[src/rtl/gray_step_monitor.sv]
// Consumer of the 3-bit Gray counter stage: converts the code to binary, counts forward
// steps and 7->0 laps, and latches a sticky fault on illegal transitions or a stray Overflow rise.
module gray_step_monitor #(
    parameter int STEP_W = 16,
    parameter int LAP_W  = 8
) (
    input  logic              Clk,
    input  logic              Reset_n,
    input  logic              Clear,
    input  logic [2:0]        Gray,
    input  logic              Overflow,
    output logic [2:0]        Bin,
    output logic [STEP_W-1:0] Steps,
    output logic [LAP_W-1:0]  Laps,
    output logic              Valid,
    output logic              Error,
    output logic [1:0]        ErrCode,
    output logic [1:0]        dbg_state
);

    typedef enum logic [1:0] {
        INIT  = 2'd0,
        TRACK = 2'd1,
        FAULT = 2'd2
    } state_t;

    state_t     state, state_nxt;
    logic [2:0] last_code;
    logic       last_ovf;

    logic [2:0] new_bin;
    logic [2:0] diff;
    logic       same, fwd, wrap, ovf_rise, multi, code_err, ovf_err;
    logic [1:0] err_code_nxt;

    function automatic logic [2:0] gray2bin(input logic [2:0] g);
        logic [2:0] b;
        b[2] = g[2];
        b[1] = g[2] ^ g[1];
        b[0] = b[1] ^ g[0];
        return b;
    endfunction

    // Bin always holds the binary of last_code once a baseline exists, so it serves as the reference.
    always_comb begin
        new_bin      = gray2bin(Gray);
        diff         = Gray ^ last_code;
        same         = (diff == 3'b000);
        fwd          = !same && (new_bin == Bin + 3'd1);
        wrap         = fwd && (Bin == 3'd7);
        ovf_rise     = Overflow && !last_ovf;
        multi        = ((diff & (diff - 3'd1)) != 3'b000);
        code_err     = !same && !fwd;
        ovf_err      = ovf_rise && !wrap;
        err_code_nxt = code_err ? (multi ? 2'b01 : 2'b10) : 2'b11;
    end

    always_comb begin
        state_nxt = state;
        case (state)
            INIT:    state_nxt = TRACK;
            TRACK:   if (code_err || ovf_err) state_nxt = FAULT;
            FAULT:   state_nxt = FAULT;
            default: state_nxt = INIT;
        endcase
        if (Clear) state_nxt = INIT;
    end

    always_ff @(posedge Clk or negedge Reset_n) begin
        if (!Reset_n) state <= INIT;
        else          state <= state_nxt;
    end

    always_ff @(posedge Clk or negedge Reset_n) begin
        if (!Reset_n) begin
            last_code <= 3'b000;
            last_ovf  <= 1'b0;
            Bin       <= 3'b000;
            Steps     <= '0;
            Laps      <= '0;
            Error     <= 1'b0;
            ErrCode   <= 2'b00;
        end else if (Clear) begin
            last_code <= 3'b000;
            last_ovf  <= 1'b0;
            Bin       <= 3'b000;
            Steps     <= '0;
            Laps      <= '0;
            Error     <= 1'b0;
            ErrCode   <= 2'b00;
        end else begin
            case (state)
                INIT: begin
                    last_code <= Gray;
                    last_ovf  <= Overflow;
                    Bin       <= new_bin;
                end
                TRACK: begin
                    last_ovf <= Overflow;
                    if (fwd) begin
                        last_code <= Gray;
                        Bin       <= new_bin;
                        Steps     <= Steps + STEP_W'(1);
                        if (wrap && (Laps != {LAP_W{1'b1}})) Laps <= Laps + LAP_W'(1);
                    end
                    if (code_err || ovf_err) begin
                        Error   <= 1'b1;
                        ErrCode <= err_code_nxt;
                    end
                end
                default: last_ovf <= Overflow;
            endcase
        end
    end

    assign Valid     = (state != INIT);
    assign dbg_state = state;

endmodule

[config.mk]
export PLATFORM = ihp-sg13g2
export DESIGN_NAME = gray_step_monitor
export DESIGN_NICKNAME = d
export VERILOG_FILES = /design/src/rtl/gray_step_monitor.sv
export SDC_FILE = /design/constraint.sdc
export NUM_CORES = 1
export LEC_CHECK = 0
export ABC_AREA = 1
export BUFFER_PORTS_ARGS = -buffer_cell sg13g2_buf_2
export CORE_MARGIN = 22
export CORE_UTILIZATION = 47
export CTS_CLUSTER_DIAMETER = 60
export DETAILED_ROUTE_END_ITERATION = 8
export GPL_ROUTABILITY_DRIVEN = 0
export PLACE_DENSITY = 0.71
export SETUP_SLACK_MARGIN = 0.02
export SYNTH_ARGS = -nofsm -noshare
export SYNTH_HDL_FRONTEND = slang
export SYNTH_SLANG_ARGS = --single-unit
[constraint.sdc]
create_clock -name Clk -period 1.7 [get_ports Clk]
set_input_delay 0.255 -clock Clk [delete_from_list [all_inputs] [get_ports Clk]]
set_output_delay 0.255 -clock Clk [all_outputs]
set_load 0.01 [all_outputs]
==> results.toml, run 1 <==
[final_layout]
diodes = 0
drive_above_1_share_pct = 24.7
fin_area_mm2 = 0.00395
fin_cells = 288
layout_common_cells = "buf_2, inv_1, dfrbpq_1, nand2_1, nor2_1"
layout_commonest_cell = "buf_2"
fin_nets = 292
area_delta_synth_final_pct = 16.1

[timing]
hold_viol = 0
worstMarginPinSlew_ps = 251
relSlewSlack_pct = 90.0
fin_crit_ps = 1430
fanout_violations = 0
min_period_over_period_pct = 84.2
clock_skew_ps = 5.56
rsz0062_at_grt = "no"
slew_viol_final = 0
timing.setup.tns_ps = 0
max_freq_mhz = 699
setup_viol = 0

[routing]
vias_per_cell = 5.57
vias = 1604
dr.pass1.iters = 4
drt_wl_total_um = 6120
wl_per_cell_um = 21.3
drt_iter0_drc = 46
ant_nets = 0
drc_errors = 0

[critical_path]
cpPeakStageDelay_ps = 220
critPathLaunchType = "flop"
r2r_slack_ps = 270
slowest_stage = "dfrbpq_1"
worst_setup_path_end_kind = "flop"
worstRegToRegCells = 14
r2r_start = "Laps[0]"
r2r-end = "Laps[5]"
cp.required_ps = 1790
crit_end = "Laps[5]"
crit_fanout = 4
crit_type = "flop to flop"
crit_top_cell = "nand2_1"
cp.arrival_ps = 1520
setup.worst_path.start = "Laps[0]"
crit_chain = "nand2_1, inv_1, nand2_1, nor2_1, inv_1, nor2_2, nand2_1, nor2_2, nand2_1, nand4_1, nand2_2, inv_2, nand2_1, o21ai_1"

[cts]
cts_tree = "done"
cts_buffers = 9
clk_pin_slew_ps = 40
htree_levels = 3
clockBufferDepth = 2
hold_buffers = 0
cts_root_buf = "buf_4"
cts_resized = 0
cts.sinks = 35
cts_setup_buffers = 0
clk_latency_ps = 220

[pwr]
ir_drop_mv = 4.16
p_per_area_mw_per_mm2 = 458
power_mw = 1.81
power_leakage_nw = 207

[logic_synthesis]
synth.top_cell.area_share_pct = 50.4
synth_xor_area_share_pct = 3.84
synth-compound-area-share_pct = 8.26
synth-simple-area-share_pct = 30.3
synth.distinct_cells = 27
synthMuxAreaShare_pct = 0
ys.flop_type = "dfrbpq_1"
synthCells = 229
avgSynthCellArea_um2 = 14.9
ys_ff_latch = 35
synth_nets = 236
ys_seq_area_share_pct = 50.4
ys_top_cells_by_area = "dfrbpq_1, nand2_1, nor2_1"
netlist_area_mm2 = 0.00340
yosysWarningCount = 1
synth_comb_area_leader = "simple AND/OR/NAND/NOR gates"
yosysTopAreaCell = "dfrbpq_1"

[placed_design]
io_buffers = 39
dp_hpwl_um = 4850
dp.cells = 274
dpl_cell_area_mm2 = 0.00379

[die]
num_rows = 22
core_mm2 = 0.00707
die_h_um = 129
start_util_pct = 48.2
nWellTaps = 0
pin_count = 40
die_width_um = 129
fp.dieArea_mm2 = 0.0167

[run]
drv_cap = 0

[global_routing]
grt_use_total_pct = 5.40
grt_pass1_vias = 1601
grt_pass1_wl_um = 9700
grt-ovfl-total = 0
grt_max_degree = 9
antenna_found_initial = 0

[hold_path]
holdPathStages = 3
hp-class = "primary input to flop"

[status]
status = "complete, no violations"
critical path, delay by kind of cell (launching register included):
family                 cells  cell delay, ps
AND/OR/NAND/NOR           10             870
flip-flops                 1             220
buffers and inverters      3             170
AO/OA/AOI/OAI              1              40
final cells by class:
cell class	instances	area [um^2]
sequential	35	1710
multi-input combinational	154	1440
fill	424	3110
inverter	34	194
clock inverter	5	27.2
timing repair buffer	51	443
clock buffer	9	131
worst min-delay path by stage:
stage,endpoint,slack (ps),startpoint
finish,last_ovf,200,Overflow
floorplan,last_code[0],280,last_code[0]
CTS,last_ovf,190,Overflow
detailed placement,Error,280,Error
global placement,ErrCode[0],280,ErrCode[0]
global route,last_ovf,190,Overflow
cell usage after synthesis (6+ instances only):
library cell and count:
a21oi_1 8, nor2_2 6, o21ai_1 17, nand2_1 28, nand2_2 7, nor3_1 16, inv_1 31, nand3_1 10
xnor2_1 6, nor2_1 27, dfrbpq_1 35
cells by family (layout without fill, tap and decap cells):
family	Yosys count	in the layout
AO/OA/AOI/OAI	29	29
XOR/XNOR	9	9
buffers and inverters	40	99
flip-flops	35	35
AND/OR/NAND/NOR	116	116
power by group:
part / internal, mW / switching [mW]
Clock: 0.203 / 0.194
Combinational: 0.0831 / 0.133
Sequential: 1.17 / 0.0217
state kept, by name, indices dropped and copies added (netlist names):
name	cells
Steps	16
ErrCode	2
Laps	8
Error	1
Bin	3
last_code	2
dbg_state	2
last_ovf	1
through the flow:
| step | setup slack [ps] | util (%) | hold WS, ps |
|---|---|---|---|
| global placement | 220 | 53.7 | 278 |
| global route | 71.2 | 55.9 | 186 |
| finish | 268 | 55.9 | 197 |
| floorplan | 436 | - | 285 |
| CTS | 272 | 55.9 | 190 |
| detailed placement | 191 | 53.7 | 282 |
per-layer routing:
| layer | GRT usage [%] | wire [um] | up-vias |
|---|---|---|---|
| Metal1 | - | - | 877 |
| Metal2 | 13.2 | 3150 | 696 |
| Metal3 | 8.91 | 2850 | 31 |
| Metal4 | 0 | 123 | 0 |
| Metal5 | 0 | 0 | - |
(Power assumes the default switching activity.)
==> run 2: changes to the inputs <==
==> constraint.sdc (replaced) <==
create_clock -name Clk -period 1.5 [get_ports Clk]
set_input_delay 0.225 -clock Clk [delete_from_list [all_inputs] [get_ports Clk]]
set_output_delay 0.225 -clock Clk [all_outputs]
set_load 0.01 [all_outputs]
==> run 2 against run 1 <==
Against the previous run:
- wire length is 1.4% higher
- first-iteration DRC count is 61% higher
- die area unchanged
- total power is 14% higher
==> results.toml, run 2 (same netlist as run 1, synthesis figures left out) <==
[pwr]
p_per_area_mw_per_mm2 = 512
ir_drop_mv = 4.17
power_leakage_nw = 205

[die]
fp.dieArea_mm2 = 0.0167
core_mm2 = 0.00707
pin_count = 40
die_h_um = 129
start_util_pct = 48.2
num_rows = 22
die_width_um = 129
nWellTaps = 0

[routing]
vias = 1556
vias_per_cell = 5.29
drt_iter0_drc = 74
drc_errors = 0
wl_per_cell_um = 21.1
drt_wl_total_um = 6210
wl_metal3_um = 2790
wl_metal2_um = 3370
metal4WireLength_um = 42
dr.pass1.iters = 4
ant_nets = 0

[timing]
worstMarginPinSlew_ps = 257
timing.setup.tns_ps = 0
min_period_over_period_pct = 90.5
slew_viol_final = 0
max_freq_mhz = 737
fin_crit_ps = 1360
rsz0062_at_grt = "no"
hold_viol = 0
clock_skew_ps = 5.96
setup_viol = 0
fanout_violations = 0
relSlewSlack_pct = 89.8

[placed_design]
io_buffers = 39
dp_hpwl_um = 4860
dp.cells = 276

[critical_path]
crit_family = "simple AND/OR/NAND/NOR gates"
r2r-end = "Steps[15]"
worst_setup_path_end_kind = "flop"
r2r_slack_ps = 140
crit_type = "flop to flop"
critPathLaunchType = "flop"
crit_chain = "nand2_2, nor2_2, nand4_1, nor3_2, nand3_1, nor2_2, nand2_2, nor2_2, nand3_1, nor2b_1"
cpPeakStageDelay_ps = 210
cp.required_ps = 1620
worstRegToRegCells = 10
crit_top_cell = "nor2_2"
cp.arrival_ps = 1470
crit_fanout = 4
crit_buf_inv = 0
r2r_start = "Steps[0]"
slowest_stage = "dfrbpq_2"

[final_layout]
diodes = 0
largest_reg_flops = 16
fin_nets = 298
fillerInstances = 419
layout_commonest_cell = "buf_2"
reg.largest.list = "Steps x16, Laps x8, Bin x3"
drive_above_1_share_pct = 26.5
area_delta_synth_final_pct = 18.0
top_register = "Steps"
fin_cells = 294
layout_common_cells = "buf_2, inv_1, dfrbpq_1, nor2_1, nand2_1"

[run]
drv_cap = 0

[cts]
clk_latency_ps = 220
clk_pin_slew_ps = 40
clockBufferDepth = 2
cts_root_buf = "buf_4"
cts.sinks = 35
cts_buffers = 9
htree_levels = 3
cts_tree = "done"

[hold_path]
hp-start = "Overflow"
holdPathStages = 3
hp-class = "primary input to flop"
hold_end = "last_ovf"

[global_routing]
antenna_found_initial = 0
grt_max_degree = 9
grt-ovfl-total = 0
grt_pass1_wl_um = 9450
grt_pass1_vias = 1570
grt_use_total_pct = 5.31

[status]
status = "complete, no violations"
[run 2: what timing repair did]
item | CTS | global route
gates resized for setup | 0 | 6
hold buffers | 0 | 0
setup buffers | 0 | 5
endpoints found under the setup margin | 0 | 11
[run 2: routing by layer]
| layer | up-vias | track usage (%) | share of wire, % |
|---|---|---|---|
| Metal1 | 891 | - | - |
| Metal5 | - | 0 | 0 |
| Metal3 | 12 | 8.41 | 45 |
| Metal4 | 0 | 0 | 0.68 |
| Metal2 | 653 | 13.5 | 54 |
[run 2: where the power goes]
group	internal [mW]	switching, mW
combinational	0.0955	0.148
sequential	1.33	0.0248
clock	0.230	0.225
[run 2: how the worst max path moves through the flow]
stage | start | to | slack [ps] | cells past startpoint
finish | Steps[0] | Steps[15] | 140 | 10
global route | Laps[0] | Laps[4] | 5 | 14
CTS | Laps[0] | Laps[5] | 50 | 15
detailed placement | Gray[1] | Steps[1] | 20 | 12
global placement | Gray[1] | last_code[1] | 70 | 11
floorplan | Steps[0] | Steps[15] | 240 | 10
[run 2: worst reg2reg max path, delay by kind of cell (launching register included)]
| kind | cells | stage delay (ps) |
|---|---|---|
| AND/OR/NAND/NOR | 10 | 1050 |
| flip-flops | 1 | 210 |
[run 2: layout make-up]
type | instances | area [um^2] | area share, %
flip-flops and latches | 35 | 1720 | 42.7
multi-input cells | 154 | 1460 | 36.3
repair buffers | 57 | 488 | 12.2
inverters | 34 | 196 | 4.88
clock buffers | 9 | 131 | 3.25
clock inverters | 5 | 27.2 | 0.678
[run 2: metrics by stage]
step           power (mW)  util, %  instance area [um^2]  hold slack, ps  setup WS [ps]
6_report             2.05     56.8                  4020             168            143
5_1_grt              2.14     56.8                  4020             159           4.73
4_1_cts              2.07     56.2                  3970             160           46.8
3_5_place_dp         1.62     53.9                  3810             282           21.8
3_3_place_gp         1.62     53.9                  3810             281           70.5
2_1_floorplan        1.52        -                  3400             285            238
==> run 3: changes to the inputs <==
--- a/config.mk
+++ b/config.mk
@@ -8,11 +8,11 @@
 export ABC_AREA = 1
 export BUFFER_PORTS_ARGS = -buffer_cell sg13g2_buf_2
 export CORE_MARGIN = 22
-export CORE_UTILIZATION = 47
+export CORE_UTILIZATION = 45
 export CTS_CLUSTER_DIAMETER = 60
 export DETAILED_ROUTE_END_ITERATION = 8
 export GPL_ROUTABILITY_DRIVEN = 0
-export PLACE_DENSITY = 0.71
+export PLACE_DENSITY = 0.68
 export SETUP_SLACK_MARGIN = 0.02
 export SYNTH_ARGS = -nofsm -noshare
 export SYNTH_HDL_FRONTEND = slang
==> run 3 against run 2 <==
Against the previous run:
- critical path depth unchanged
- register-to-register slack got worse by 30 ps
- sequential cell count did not move
- clock skew decreased by 1.8 ps
- critical endpoint unchanged
- largest cell class unchanged
==> results.toml, run 3 (same netlist as run 1, synthesis figures left out) <==
[final_layout]
top_register = "Steps"
fin_nets = 300
drive_above_1_share_pct = 27.4
fillerInstances = 419
layout_commonest_cell = "buf_2"
largest_reg_flops = 16
layout_common_cells = "buf_2, inv_1, dfrbpq_1, nor2_1, nand2_1"
area_delta_synth_final_pct = 19.1
diodes = 0
fin_area_mm2 = 0.00405
reg.largest.list = "Steps x16, Laps x8, Bin x3"
post-route-util_pct = 56.1

[global_routing]
grt_pass1_vias = 1704
grt_use_metal4_pct = 0
grt-ovfl-total = 0
gr-usage-metal2_pct = 13.1
grt.busiest_layer = "Metal2"
antenna_found_initial = 0
grt_use_total_pct = 5.44
grt_pass1_wl_um = 10400
grt_max_degree = 9
use_metal3_pct = 9.14

[die]
nWellTaps = 0
fp.dieArea_mm2 = 0.0172
die_width_um = 131
start_util_pct = 47.1
core_mm2 = 0.00722
pin_count = 40
die_h_um = 131
num_rows = 22

[timing]
setup_viol = 0
max_freq_mhz = 723
rsz0062_at_grt = "yes"
relSlewSlack_pct = 91.1
timing.setup.tns_ps = 0
min_period_over_period_pct = 92.1
fin_crit_ps = 1380
fanout_violations = 0
slew_viol_final = 0
hold_viol = 0
clock_skew_ps = 4.20
worstMarginPinSlew_ps = 222

[cts]
cts.sinks = 35
hold_buffers = 0
htree_levels = 3
clk_pin_slew_ps = 40
cts_buffers = 9
clk_latency_ps = 220
clockBufferDepth = 2
cts_tree = "done"
cts_root_buf = "buf_4"

[critical_path]
path_depth = 10
slowest_stage = "dfrbpq_2"
cp.arrival_ps = 1500
r2r_slack_ps = 120
crit_fanout = 4
r2r-end = "Steps[15]"
worst_setup_path_end_kind = "flop"
worstRegToRegCells = 10
setup.worst_path.start = "Steps[0]"
cp.required_ps = 1610
crit_chain = "nand2_2, nor2_2, nand4_1, nor3_2, nand3_1, nor2_2, nand2_2, nor2_2, nand3_1, nor2b_1"
crit_family = "simple AND/OR/NAND/NOR gates"
crit_top_cell = "nor2_2"
r2r_start = "Steps[0]"
crit_type = "flop to flop"
cpPeakStageDelay_ps = 210
critPathLaunchType = "flop"
crit_buf_inv = 0
crit_end = "Steps[15]"

[pwr]
intPower_mw = 1.67
sw_frac_of_total_pct = 19.4
p_per_area_mw_per_mm2 = 510
netSwitchingPower_uw = 401
power_leakage_nw = 214
combPwrFrac_pct = 12.5
power_frac_seq_pct = 65.6
ir_drop_mv = 8.26
clkPwrFrac_pct = 21.8

[routing]
vias = 1625
wl_per_cell_um = 21.5
drt_iter0_drc = 44
wl_metal3_um = 2950
ant_nets = 0
dr.pass1.iters = 4
drt_wl_total_um = 6360
metal4WireLength_um = 173
drc_errors = 0
wl_metal2_um = 3210
vias_per_cell = 5.49

[status]
status = "complete, no violations"

[placed_design]
io_buffers = 39
dp_hpwl_um = 4970
dpl_cell_area_mm2 = 0.00384

[hold_path]
hp-class = "primary input to flop"

[run]
drv_cap = 0
[run 3: routing by layer]
layer   vias up  part of all wire (%)
Metal5        -                  0.38
Metal4        2                   2.7
Metal3       25                    46
Metal2      707                    50
Metal1      891                     -
[run 3: area by class of cell]
class                           instances  area [um^2]  area share [%]
Multi-Input combinational cell        154         1450            35.9
Sequential cell                        35         1720            42.4
Timing Repair Buffer                   59          530            13.1
Clock buffer                            9          131            3.22
Inverter                               34          194            4.79
Clock inverter                          5         27.2           0.671
[run 3: worst min path at each step]
| stage | endpoint | start | cells after the start |
|---|---|---|---|
| 6_report | last_ovf | Overflow | 3 |
| 5_1_grt | last_ovf | Overflow | 3 |
| 4_1_cts | last_ovf | Overflow | 3 |
| 3_5_place_dp | ErrCode[0] | ErrCode[0] | 2 |
| 3_3_place_gp | Error | Error | 2 |
| 2_1_floorplan | last_code[0] | last_code[0] | 2 |
[run 3: what timing repair did]
item,in CTS,in global routing
setup buffers,0,6
endpoints found under the setup margin,0,7
gates resized for setup,0,5
[run 3: per-stage QoR]
| step | hold slack [ps] | total power [mW] | instances | setup WS (ps) |
|---|---|---|---|---|
| after global placement | 279 | 1.63 | 277 | 58.2 |
| after CTS | 156 | 2.09 | 291 | 100 |
| after global routing | 156 | 2.17 | 296 | 10.4 |
| after floorplan | 285 | 1.52 | 229 | 238 |
| after detailed placement | 286 | 1.63 | 277 | 35.0 |
| final | 169 | 2.07 | 296 | 118 |
[run 3: power by group through the flow]
stage	registers (mW)	logic (mW)	clock network [mW]
finish	1.36	0.259	0.451
global route	1.36	0.295	0.514
detailed placement	1.37	0.261	0
global placement	1.37	0.257	0
floorplan	1.37	0.147	0
CTS	1.36	0.262	0.467
[run 3: tightest hold or removal path: cells and delay by family]
family,cells,cell delay (ps)
buf+inv,2,110
simple gates,1,30
